[config.mk]
export PLATFORM = ihp-sg13g2
export DESIGN_NAME = multiplier_datapath_taint_flat
export DESIGN_NICKNAME = d
export VERILOG_FILES = /design/src/rtl/multiplier_datapath_taint_if.sv /design/src/rtl/multiplier_datapath_taint.sv /design/src/flat_wrapper.sv
export SDC_FILE = /design/constraint.sdc
export NUM_CORES = 1
export LEC_CHECK = 0
export BUFFER_PORTS_ARGS = -buffer_cell sg13g2_buf_2
export CORE_MARGIN = 24
export CORE_UTILIZATION = 54
export CTS_CLUSTER_SIZE = 5
export DETAILED_ROUTE_END_ITERATION = 8
export GPL_TIMING_DRIVEN = 0
export PLACE_DENSITY_LB_ADDON = 0.12
export SYNTH_ARGS = -nofsm -noshare
export SYNTH_HDL_FRONTEND = slang
export SYNTH_SLANG_ARGS = --single-unit
[constraint.sdc]
create_clock -name clk -period 1.25 [get_ports clk]
set_input_delay 0.125 -clock clk [delete_from_list [all_inputs] [get_ports clk]]
set_output_delay 0.125 -clock clk [all_outputs]
set_load 0.1 [all_outputs]
[src/rtl/multiplier_datapath_taint_if.sv]
// rtl/multiplier_datapath_taint_if.sv - command/operand/product bundle between controller and datapath
interface multiplier_datapath_taint_if #(
    parameter int WIDTH = 4
);
    logic [WIDTH-1:0]   multiplicand;
    logic [WIDTH-1:0]   multiplicand_t;
    logic [WIDTH-1:0]   multiplier;
    logic [WIDTH-1:0]   multiplier_t;
    logic               mdld;
    logic               mdld_t;
    logic               mrld;
    logic               mrld_t;
    logic               rsclear;
    logic               rsclear_t;
    logic               rsload;
    logic               rsload_t;
    logic               rsshr;
    logic               rsshr_t;
    logic               productDone;
    logic               productDone_t;
    logic [WIDTH-1:0]   multiplierReg;
    logic               multiplierReg_t;
    logic [2*WIDTH-1:0] product;
    logic [2*WIDTH-1:0] product_t;
    logic               product_valid;
    logic               product_valid_t;

    modport master (
        output multiplicand, multiplicand_t, multiplier, multiplier_t,
        output mdld, mdld_t, mrld, mrld_t, rsclear, rsclear_t,
        output rsload, rsload_t, rsshr, rsshr_t, productDone, productDone_t,
        input  multiplierReg, multiplierReg_t, product, product_t,
        input  product_valid, product_valid_t
    );

    modport slave (
        input  multiplicand, multiplicand_t, multiplier, multiplier_t,
        input  mdld, mdld_t, mrld, mrld_t, rsclear, rsclear_t,
        input  rsload, rsload_t, rsshr, rsshr_t, productDone, productDone_t,
        output multiplierReg, multiplierReg_t, product, product_t,
        output product_valid, product_valid_t
    );
endinterface

[src/rtl/multiplier_datapath_taint.sv]
// rtl/multiplier_datapath_taint.sv - shift-add multiplier datapath with per-bit taint shadow
module multiplier_datapath_taint #(
    parameter int WIDTH = 4
) (
    input  logic                       clk,
    input  logic                       rst_n,
    multiplier_datapath_taint_if.slave bus
);
    localparam int W = WIDTH;

    logic [W-1:0]   md, md_t, mr, mr_t;
    logic [2*W:0]   rs, rs_t, rs_nxt, rs_t_nxt;
    logic [2*W-1:0] p, p_t;
    logic           pv, pv_t;
    logic [W:0]     sum, sum_t, md_t_ext;
    logic           acc;

    // Add taint is a carry-chain prefix: bit i can be influenced by any lower operand bit.
    always_comb begin
        sum      = rs[2*W:W] + {1'b0, md};
        md_t_ext = {1'b0, md_t};
        acc      = 1'b0;
        sum_t    = '0;
        for (int i = 0; i <= W; i++) begin
            acc      = acc | rs_t[W+i] | md_t_ext[i];
            sum_t[i] = acc;
        end
    end

    always_comb begin
        rs_nxt   = rs;
        rs_t_nxt = rs_t;
        if (bus.rsclear) begin
            rs_nxt   = '0;
            rs_t_nxt = '0;
        end else if (bus.rsload) begin
            rs_nxt[2*W:W]   = sum;
            rs_t_nxt[2*W:W] = sum_t;
        end else if (bus.rsshr) begin
            rs_nxt   = {1'b0, rs[2*W:1]};
            rs_t_nxt = {1'b0, rs_t[2*W:1]};
        end
        // A tainted command may or may not have fired, so the whole register is suspect.
        if (bus.rsclear_t || bus.rsload_t || bus.rsshr_t) begin
            rs_t_nxt = '1;
        end
    end

    always_ff @(posedge clk or negedge rst_n) begin
        if (!rst_n) begin
            md   <= '0;
            md_t <= '0;
            mr   <= '0;
            mr_t <= '0;
            rs   <= '0;
            rs_t <= '0;
            p    <= '0;
            p_t  <= '0;
            pv   <= 1'b0;
            pv_t <= 1'b0;
        end else begin
            if (bus.mdld) begin
                md   <= bus.multiplicand;
                md_t <= bus.multiplicand_t;
            end
            if (bus.mdld_t) begin
                md_t <= '1;
            end
            if (bus.mrld) begin
                mr   <= bus.multiplier;
                mr_t <= bus.multiplier_t;
            end
            if (bus.mrld_t) begin
                mr_t <= '1;
            end
            rs   <= rs_nxt;
            rs_t <= rs_t_nxt;
            // RS[2W:1] before the final shift equals RS[2W-1:0] after it.
            if (bus.productDone) begin
                p   <= rs[2*W:1];
                p_t <= rs_t[2*W:1] | {(2*W){bus.productDone_t}};
            end
            pv   <= bus.productDone;
            pv_t <= bus.productDone_t;
        end
    end

    assign bus.multiplierReg   = mr;
    assign bus.multiplierReg_t = |mr_t;
    assign bus.product         = p;
    assign bus.product_t       = p_t;
    assign bus.product_valid   = pv;
    assign bus.product_valid_t = pv_t;
endmodule

[src/flat_wrapper.sv]
// flat-port wrapper written by rule: the top's interface ports become plain ports
module multiplier_datapath_taint_flat 
#(
    parameter int WIDTH = 4
)
  (clk, rst_n, bus_multiplicand, bus_multiplicand_t, bus_multiplier, bus_multiplier_t, bus_mdld, bus_mdld_t, bus_mrld, bus_mrld_t, bus_rsclear, bus_rsclear_t, bus_rsload, bus_rsload_t, bus_rsshr, bus_rsshr_t, bus_productDone, bus_productDone_t, bus_multiplierReg, bus_multiplierReg_t, bus_product, bus_product_t, bus_product_valid, bus_product_valid_t);
  multiplier_datapath_taint_if #(.WIDTH(WIDTH)) bus_i ();
  input  logic clk;
  input  logic rst_n;
  input wire logic [$bits(bus_i.multiplicand)-1:0] bus_multiplicand;
  input wire logic [$bits(bus_i.multiplicand_t)-1:0] bus_multiplicand_t;
  input wire logic [$bits(bus_i.multiplier)-1:0] bus_multiplier;
  input wire logic [$bits(bus_i.multiplier_t)-1:0] bus_multiplier_t;
  input wire logic [$bits(bus_i.mdld)-1:0] bus_mdld;
  input wire logic [$bits(bus_i.mdld_t)-1:0] bus_mdld_t;
  input wire logic [$bits(bus_i.mrld)-1:0] bus_mrld;
  input wire logic [$bits(bus_i.mrld_t)-1:0] bus_mrld_t;
  input wire logic [$bits(bus_i.rsclear)-1:0] bus_rsclear;
  input wire logic [$bits(bus_i.rsclear_t)-1:0] bus_rsclear_t;
  input wire logic [$bits(bus_i.rsload)-1:0] bus_rsload;
  input wire logic [$bits(bus_i.rsload_t)-1:0] bus_rsload_t;
  input wire logic [$bits(bus_i.rsshr)-1:0] bus_rsshr;
  input wire logic [$bits(bus_i.rsshr_t)-1:0] bus_rsshr_t;
  input wire logic [$bits(bus_i.productDone)-1:0] bus_productDone;
  input wire logic [$bits(bus_i.productDone_t)-1:0] bus_productDone_t;
  output wire logic [$bits(bus_i.multiplierReg)-1:0] bus_multiplierReg;
  output wire logic [$bits(bus_i.multiplierReg_t)-1:0] bus_multiplierReg_t;
  output wire logic [$bits(bus_i.product)-1:0] bus_product;
  output wire logic [$bits(bus_i.product_t)-1:0] bus_product_t;
  output wire logic [$bits(bus_i.product_valid)-1:0] bus_product_valid;
  output wire logic [$bits(bus_i.product_valid_t)-1:0] bus_product_valid_t;
  assign bus_i.multiplicand = bus_multiplicand;
  assign bus_i.multiplicand_t = bus_multiplicand_t;
  assign bus_i.multiplier = bus_multiplier;
  assign bus_i.multiplier_t = bus_multiplier_t;
  assign bus_i.mdld = bus_mdld;
  assign bus_i.mdld_t = bus_mdld_t;
  assign bus_i.mrld = bus_mrld;
  assign bus_i.mrld_t = bus_mrld_t;
  assign bus_i.rsclear = bus_rsclear;
  assign bus_i.rsclear_t = bus_rsclear_t;
  assign bus_i.rsload = bus_rsload;
  assign bus_i.rsload_t = bus_rsload_t;
  assign bus_i.rsshr = bus_rsshr;
  assign bus_i.rsshr_t = bus_rsshr_t;
  assign bus_i.productDone = bus_productDone;
  assign bus_i.productDone_t = bus_productDone_t;
  assign bus_multiplierReg = bus_i.multiplierReg;
  assign bus_multiplierReg_t = bus_i.multiplierReg_t;
  assign bus_product = bus_i.product;
  assign bus_product_t = bus_i.product_t;
  assign bus_product_valid = bus_i.product_valid;
  assign bus_product_valid_t = bus_i.product_valid_t;
  multiplier_datapath_taint #(.WIDTH(WIDTH)) u_core (.clk(clk), .rst_n(rst_n), .bus(bus_i));
endmodule
==> metrics.txt <==
# TYPE chip_impl_metric gauge
chip_impl_metric{name="final_design_area_no_fill",unit="µm²"} 4790
chip_impl_info{name="synth_comb_area_leader",value="compound AO/OA/AOI/OAI gates"} 1
chip_impl_metric{name="cts_max_path_buffers",unit=""} 2
chip_impl_metric{name="antenna_violating_nets_post_route",unit=""} 0
chip_impl_metric{name="cp_data_required_time",unit="ns"} 1.36
chip_impl_metric{name="floorplan.die_area",unit="µm²"} 18060
chip_impl_metric{name="cts_htree_levels",unit=""} 3
chip_impl_metric{name="grt_remaining_overflow",unit=""} 0
chip_impl_metric{name="grt_max_degree",unit=""} 9
chip_impl_metric{name="finalMaxSlewViolations",unit=""} 0
chip_impl_metric{name="num_vias",unit=""} 1635
chip_impl_metric{name="netlist-cell-type-count",unit=""} 27
chip_impl_metric{name="ios",unit=""} 53
chip_impl_metric{name="grtUsageTotal",unit="%"} 5.818
chip_impl_metric{name="max-vdd-ir-drop",unit="V"} 0.003845
chip_impl_info{name="timing.hold.worst.class",value="in -> reg"} 1
chip_impl_metric{name="relSlewSlack",unit="%"} 79.67
chip_impl_metric{name="tns",unit="ns"} 0
chip_impl_info{name="synth_top_flop_cell",value="dfrbpq_1"} 1
chip_impl_metric{name="post_layout_nonfiller_instances",unit=""} 283
chip_impl_metric{name="via_count_of_the_first_global_routing_pass",unit=""} 1737
chip_impl_info{name="critical_path.startpoint",value="u_core.rs[4]$_DFFE_PN0P_"} 1
chip_impl_metric{name="place_hpwl",unit="µm"} 5757
chip_impl_metric{name="finClkSkew",unit="ns"} 0.004535
chip_impl_metric{name="number_of_antenna_violations_at_the_first_check_in_global_routing",unit=""} 0
chip_impl_info{name="timing_worst_setup_path_type",value="reg -> reg"} 1
chip_impl_metric{name="inst_count_dp",unit=""} 266
chip_impl_metric{name="n_tap_cell",unit=""} 0
chip_impl_metric{name="avgSynthCellArea",unit="µm²"} 20.06
chip_impl_metric{name="synthesis.nets",unit=""} 231
chip_impl_metric{name="path_buf_inv",unit=""} 0
chip_impl_metric{name="layout-drive-gt1-share",unit="%"} 21.91
chip_impl_metric{name="detail_route.wirelength",unit="µm"} 7228
chip_impl_metric{name="timing_worst_slew_pin_value",unit="ns"} 0.5097
chip_impl_metric{name="cellPowerDensity",unit="nW/µm²"} 700.0
chip_impl_metric{name="synthCells",unit=""} 201
chip_impl_metric{name="routabilityCongestion",unit=""} 0.5436
chip_impl_metric{name="resize_count_post_cts",unit=""} 0
chip_impl_metric{name="numCtsBuffers",unit=""} 9
chip_impl_metric{name="synth_simple_gate_area_share",unit="%"} 10.71
chip_impl_metric{name="leakage_power_of_the_design",unit="µW"} 0.1759
chip_impl_info{name="rsz0062_at_grt",value="false"} 1
chip_impl_metric{name="floorplan.initialDensity",unit="%"} 56.11
chip_impl_metric{name="placedInstanceArea",unit="µm²"} 4594
chip_impl_info{name="r2r-start",value="u_core.rs[4]$_DFFE_PN0P_"} 1
chip_impl_info{name="cp-start-kind",value="flip-flop"} 1
chip_impl_info{name="synth_commonest_cells",value="dfrbpq_1, o21ai_1, mux2_1, a21oi_1, nand2_1"} 1
chip_impl_metric{name="placeableCoreArea",unit="µm²"} 7185
chip_impl_metric{name="postCtsSetupRepairBufs",unit=""} 0
chip_impl_metric{name="flow.area_growth_from_synthesis",unit="%"} 18.81
chip_impl_metric{name="first_pass_grt_wire_length",unit="µm"} 11490
chip_impl_metric{name="worst-path-max-fanout",unit=""} 7
chip_impl_metric{name="synth-compound-area-share",unit="%"} 12.55
chip_impl_info{name="outcome",value="finished clean"} 1
chip_impl_metric{name="critPathArrivalTime",unit="ns"} 1.25
chip_impl_metric{name="antenna-diode-count",unit=""} 0
chip_impl_metric{name="detail_route.vias_per_cell",unit=""} 5.777
chip_impl_metric{name="power.total",unit="µW"} 3353
chip_impl_metric{name="whs_path_depth",unit=""} 2
chip_impl_metric{name="finalHoldViolations",unit=""} 0
chip_impl_info{name="critPathMostFrequentCell",value="nand3_1"} 1
chip_impl_metric{name="drc",unit=""} 0
chip_impl_metric{name="route.detailed.wl_per_inst",unit="µm"} 25.54
chip_impl_info{name="hold_start",value="bus_rsclear"} 1
chip_impl_metric{name="drt_pre_antenna_iters",unit=""} 4
chip_impl_metric{name="layout.area.seq",unit="µm²"} 2449
chip_impl_metric{name="finalSetupViolations",unit=""} 0
chip_impl_metric{name="multi_input_comb_area",unit="µm²"} 1452
chip_impl_metric{name="path_clk_slew",unit="ns"} 0.05
chip_impl_metric{name="ff2ff_path_depth",unit=""} 5
chip_impl_info{name="rr_endpoint",value="u_core.rs[8]$_DFFE_PN0P_"} 1
chip_impl_info{name="cp_top_family",value="compound AO/OA/AOI/OAI gates"} 1
chip_impl_info{name="critical-path-slowest-cell",value="dfrbpq_1"} 1
chip_impl_info{name="tritoncts_clock_tree",value="done"} 1
chip_impl_info{name="worstHoldEndpoint",value="u_core.rs_t[3]$_DFFE_PN0P_"} 1
chip_impl_metric{name="clock_sink_count",unit=""} 50
chip_impl_metric{name="synth_top_area_share",unit="%"} 60.76
chip_impl_metric{name="ys.warnings.count",unit=""} 1
chip_impl_metric{name="finalCriticalPeriod",unit="ns"} 1.142
chip_impl_metric{name="io_buffer_count",unit=""} 50
chip_impl_info{name="synthMostInstantiatedCell",value="dfrbpq_1"} 1
chip_impl_metric{name="synth_seq_cells",unit=""} 50
chip_impl_info{name="synth_area_leaders",value="dfrbpq_1, mux2_1, o21ai_1"} 1
chip_impl_metric{name="biggest_cell_delay_along_the_critical_path",unit="ns"} 0.26
chip_impl_metric{name="minimum_setup_slack_among_reg_to_reg_paths",unit="ns"} 0.11
chip_impl_info{name="cts_root_buf",value="buf_4"} 1
chip_impl_info{name="worst_setup_path_end_kind",value="flip-flop"} 1
chip_impl_metric{name="die_height",unit="µm"} 134.4
chip_impl_metric{name="final_cycle_share",unit="%"} 91.33
chip_impl_metric{name="final_net_count",unit=""} 309
chip_impl_metric{name="number_of_drc_markers_in_iteration_0",unit=""} 80
chip_impl_metric{name="synth.area.mux_share",unit="%"} 11.30
chip_impl_metric{name="cap_viol_max_count",unit=""} 0
chip_impl_metric{name="drv_fanout",unit=""} 0
chip_impl_info{name="critical_path_cell_sequence",value="nand3_1 > a221oi_1 > o21ai_1 > or4_1 > nand3_1"} 1
chip_impl_metric{name="max_freq",unit="MHz"} 876.0
chip_impl_metric{name="yosysSeqAreaShare",unit="%"} 60.76
chip_impl_metric{name="nFillCells",unit=""} 356
chip_impl_metric{name="post_syn_area",unit="µm²"} 4032
chip_impl_metric{name="synth_xor_area_share",unit="%"} 1.440
chip_impl_metric{name="cp.depth",unit=""} 5
chip_impl_metric{name="worstSkewPairLatency",unit="ns"} 0.23
chip_impl_info{name="synth_top_cell_by_area",value="dfrbpq_1"} 1
chip_impl_metric{name="num_rows",unit=""} 22
chip_impl_metric{name="fp.dieW",unit="µm"} 134.4
## metal layers
layer | global-route usage [%] | routed length, µm | part of all wire (%) | vias up
Metal1 | - | - | - | 908
Metal2 | 14.68 | 3811 | 53 | 707
Metal3 | 9.203 | 3312 | 46 | 20
Metal4 | 0 | 104 | 1.4 | 0
Metal5 | 0 | 0 | 0 | -
## worst max path at each step
stage | endpoint | slack [ns]
4_1_cts | u_core.rs[8]$_DFFE_PN0P_ | 0.11
5_1_grt | u_core.rs[8]$_DFFE_PN0P_ | 0.0007
3_5_place_dp | u_core.rs[8]$_DFFE_PN0P_ | 0.14
3_3_place_gp | u_core.rs[8]$_DFFE_PN0P_ | 0.19
2_1_floorplan | u_core.rs[8]$_DFFE_PN0P_ | 0.31
6_report | u_core.rs[8]$_DFFE_PN0P_ | 0.11
## kinds of logic (layout without fill, tap and decap cells)
logic type | count (synthesis) | count (layout)
buffers and inverters | 21 | 103
multiplexers | 25 | 25
XOR/XNOR | 4 | 4
flip-flops | 50 | 50
AND/OR/NAND/NOR | 48 | 48
AO/OA/AOI/OAI | 53 | 53
## through the flow
step                hold slack (ns)  util, %  setup WS [ns]
floorplan                    0.1572        -         0.3054
global placement             0.2204    62.42         0.1913
detailed placement           0.2223    63.94         0.1433
CTS                         0.05523    66.67         0.1132
global route                0.05172    66.67      0.0007414
finish                      0.06047    66.67         0.1084
## layout by cell type (no fill, tap or decap)
master and n:
or2_1 9, o21ai_1 30, nand2_1 14, buf_4 9, nor2_2 1, nor2b_1 1
a221oi_1 3, nand3_1 2, buf_2 51, or3_1 1, and2_1 4, buf_1 22
inv_1 19, nand4_1 2, xor2_1 2, nor3_1 2, dfrbpq_1 50, xnor2_1 2
mux2_2 1, nand2b_1 2, nor2_1 5, nand3b_1 1, mux2_1 24, dlygate4sd3_1 2
a21oi_1 16, or4_1 3, a21o_1 1, a22oi_1 3, nor4_1 1
## worst register-to-register path, stage by stage, from the launching register on
cell	delay, ns
dfrbpq_1	0.26
nand3_1	0.14
a221oi_1	0.26
o21ai_1	0.14
or4_1	0.18
nand3_1	0.05
## flip-flops by register name, indices dropped and copies added (netlist names)
register and flops:
u_core.bus.product 8, u_core.bus.product_t 8, u_core.rs 8, u_core.rs_t 8, u_core.bus.multiplierReg 4, u_core.md 4
u_core.md_t 4, u_core.mr_t 4, u_core.bus.product_valid 1, u_core.bus.product_valid_t 1
## area by class of cell
type,count,share of cell area [%]
clock buffer,9,2.727
inverter,13,1.477
buffer,8,1.250
clock inverter,6,0.6818
timing repair buffer,67,12.42
multi-input combinational,130,30.30
sequential,50,51.14
## timing repair
item | 4_1_cts | 5_1_grt
hold endpoints to repair | 2 | 0
hold buffers | 2 | 0
endpoints found under the setup margin | 0 | 0
## power by group
group | internal [µW] | total [µW] | switching (µW)
clock | 280 | 619 | 340
sequential | 2200 | 2260 | 53.7
combinational | 156 | 475 | 320
No activity file was read; power rests on OpenSTA's default activity.
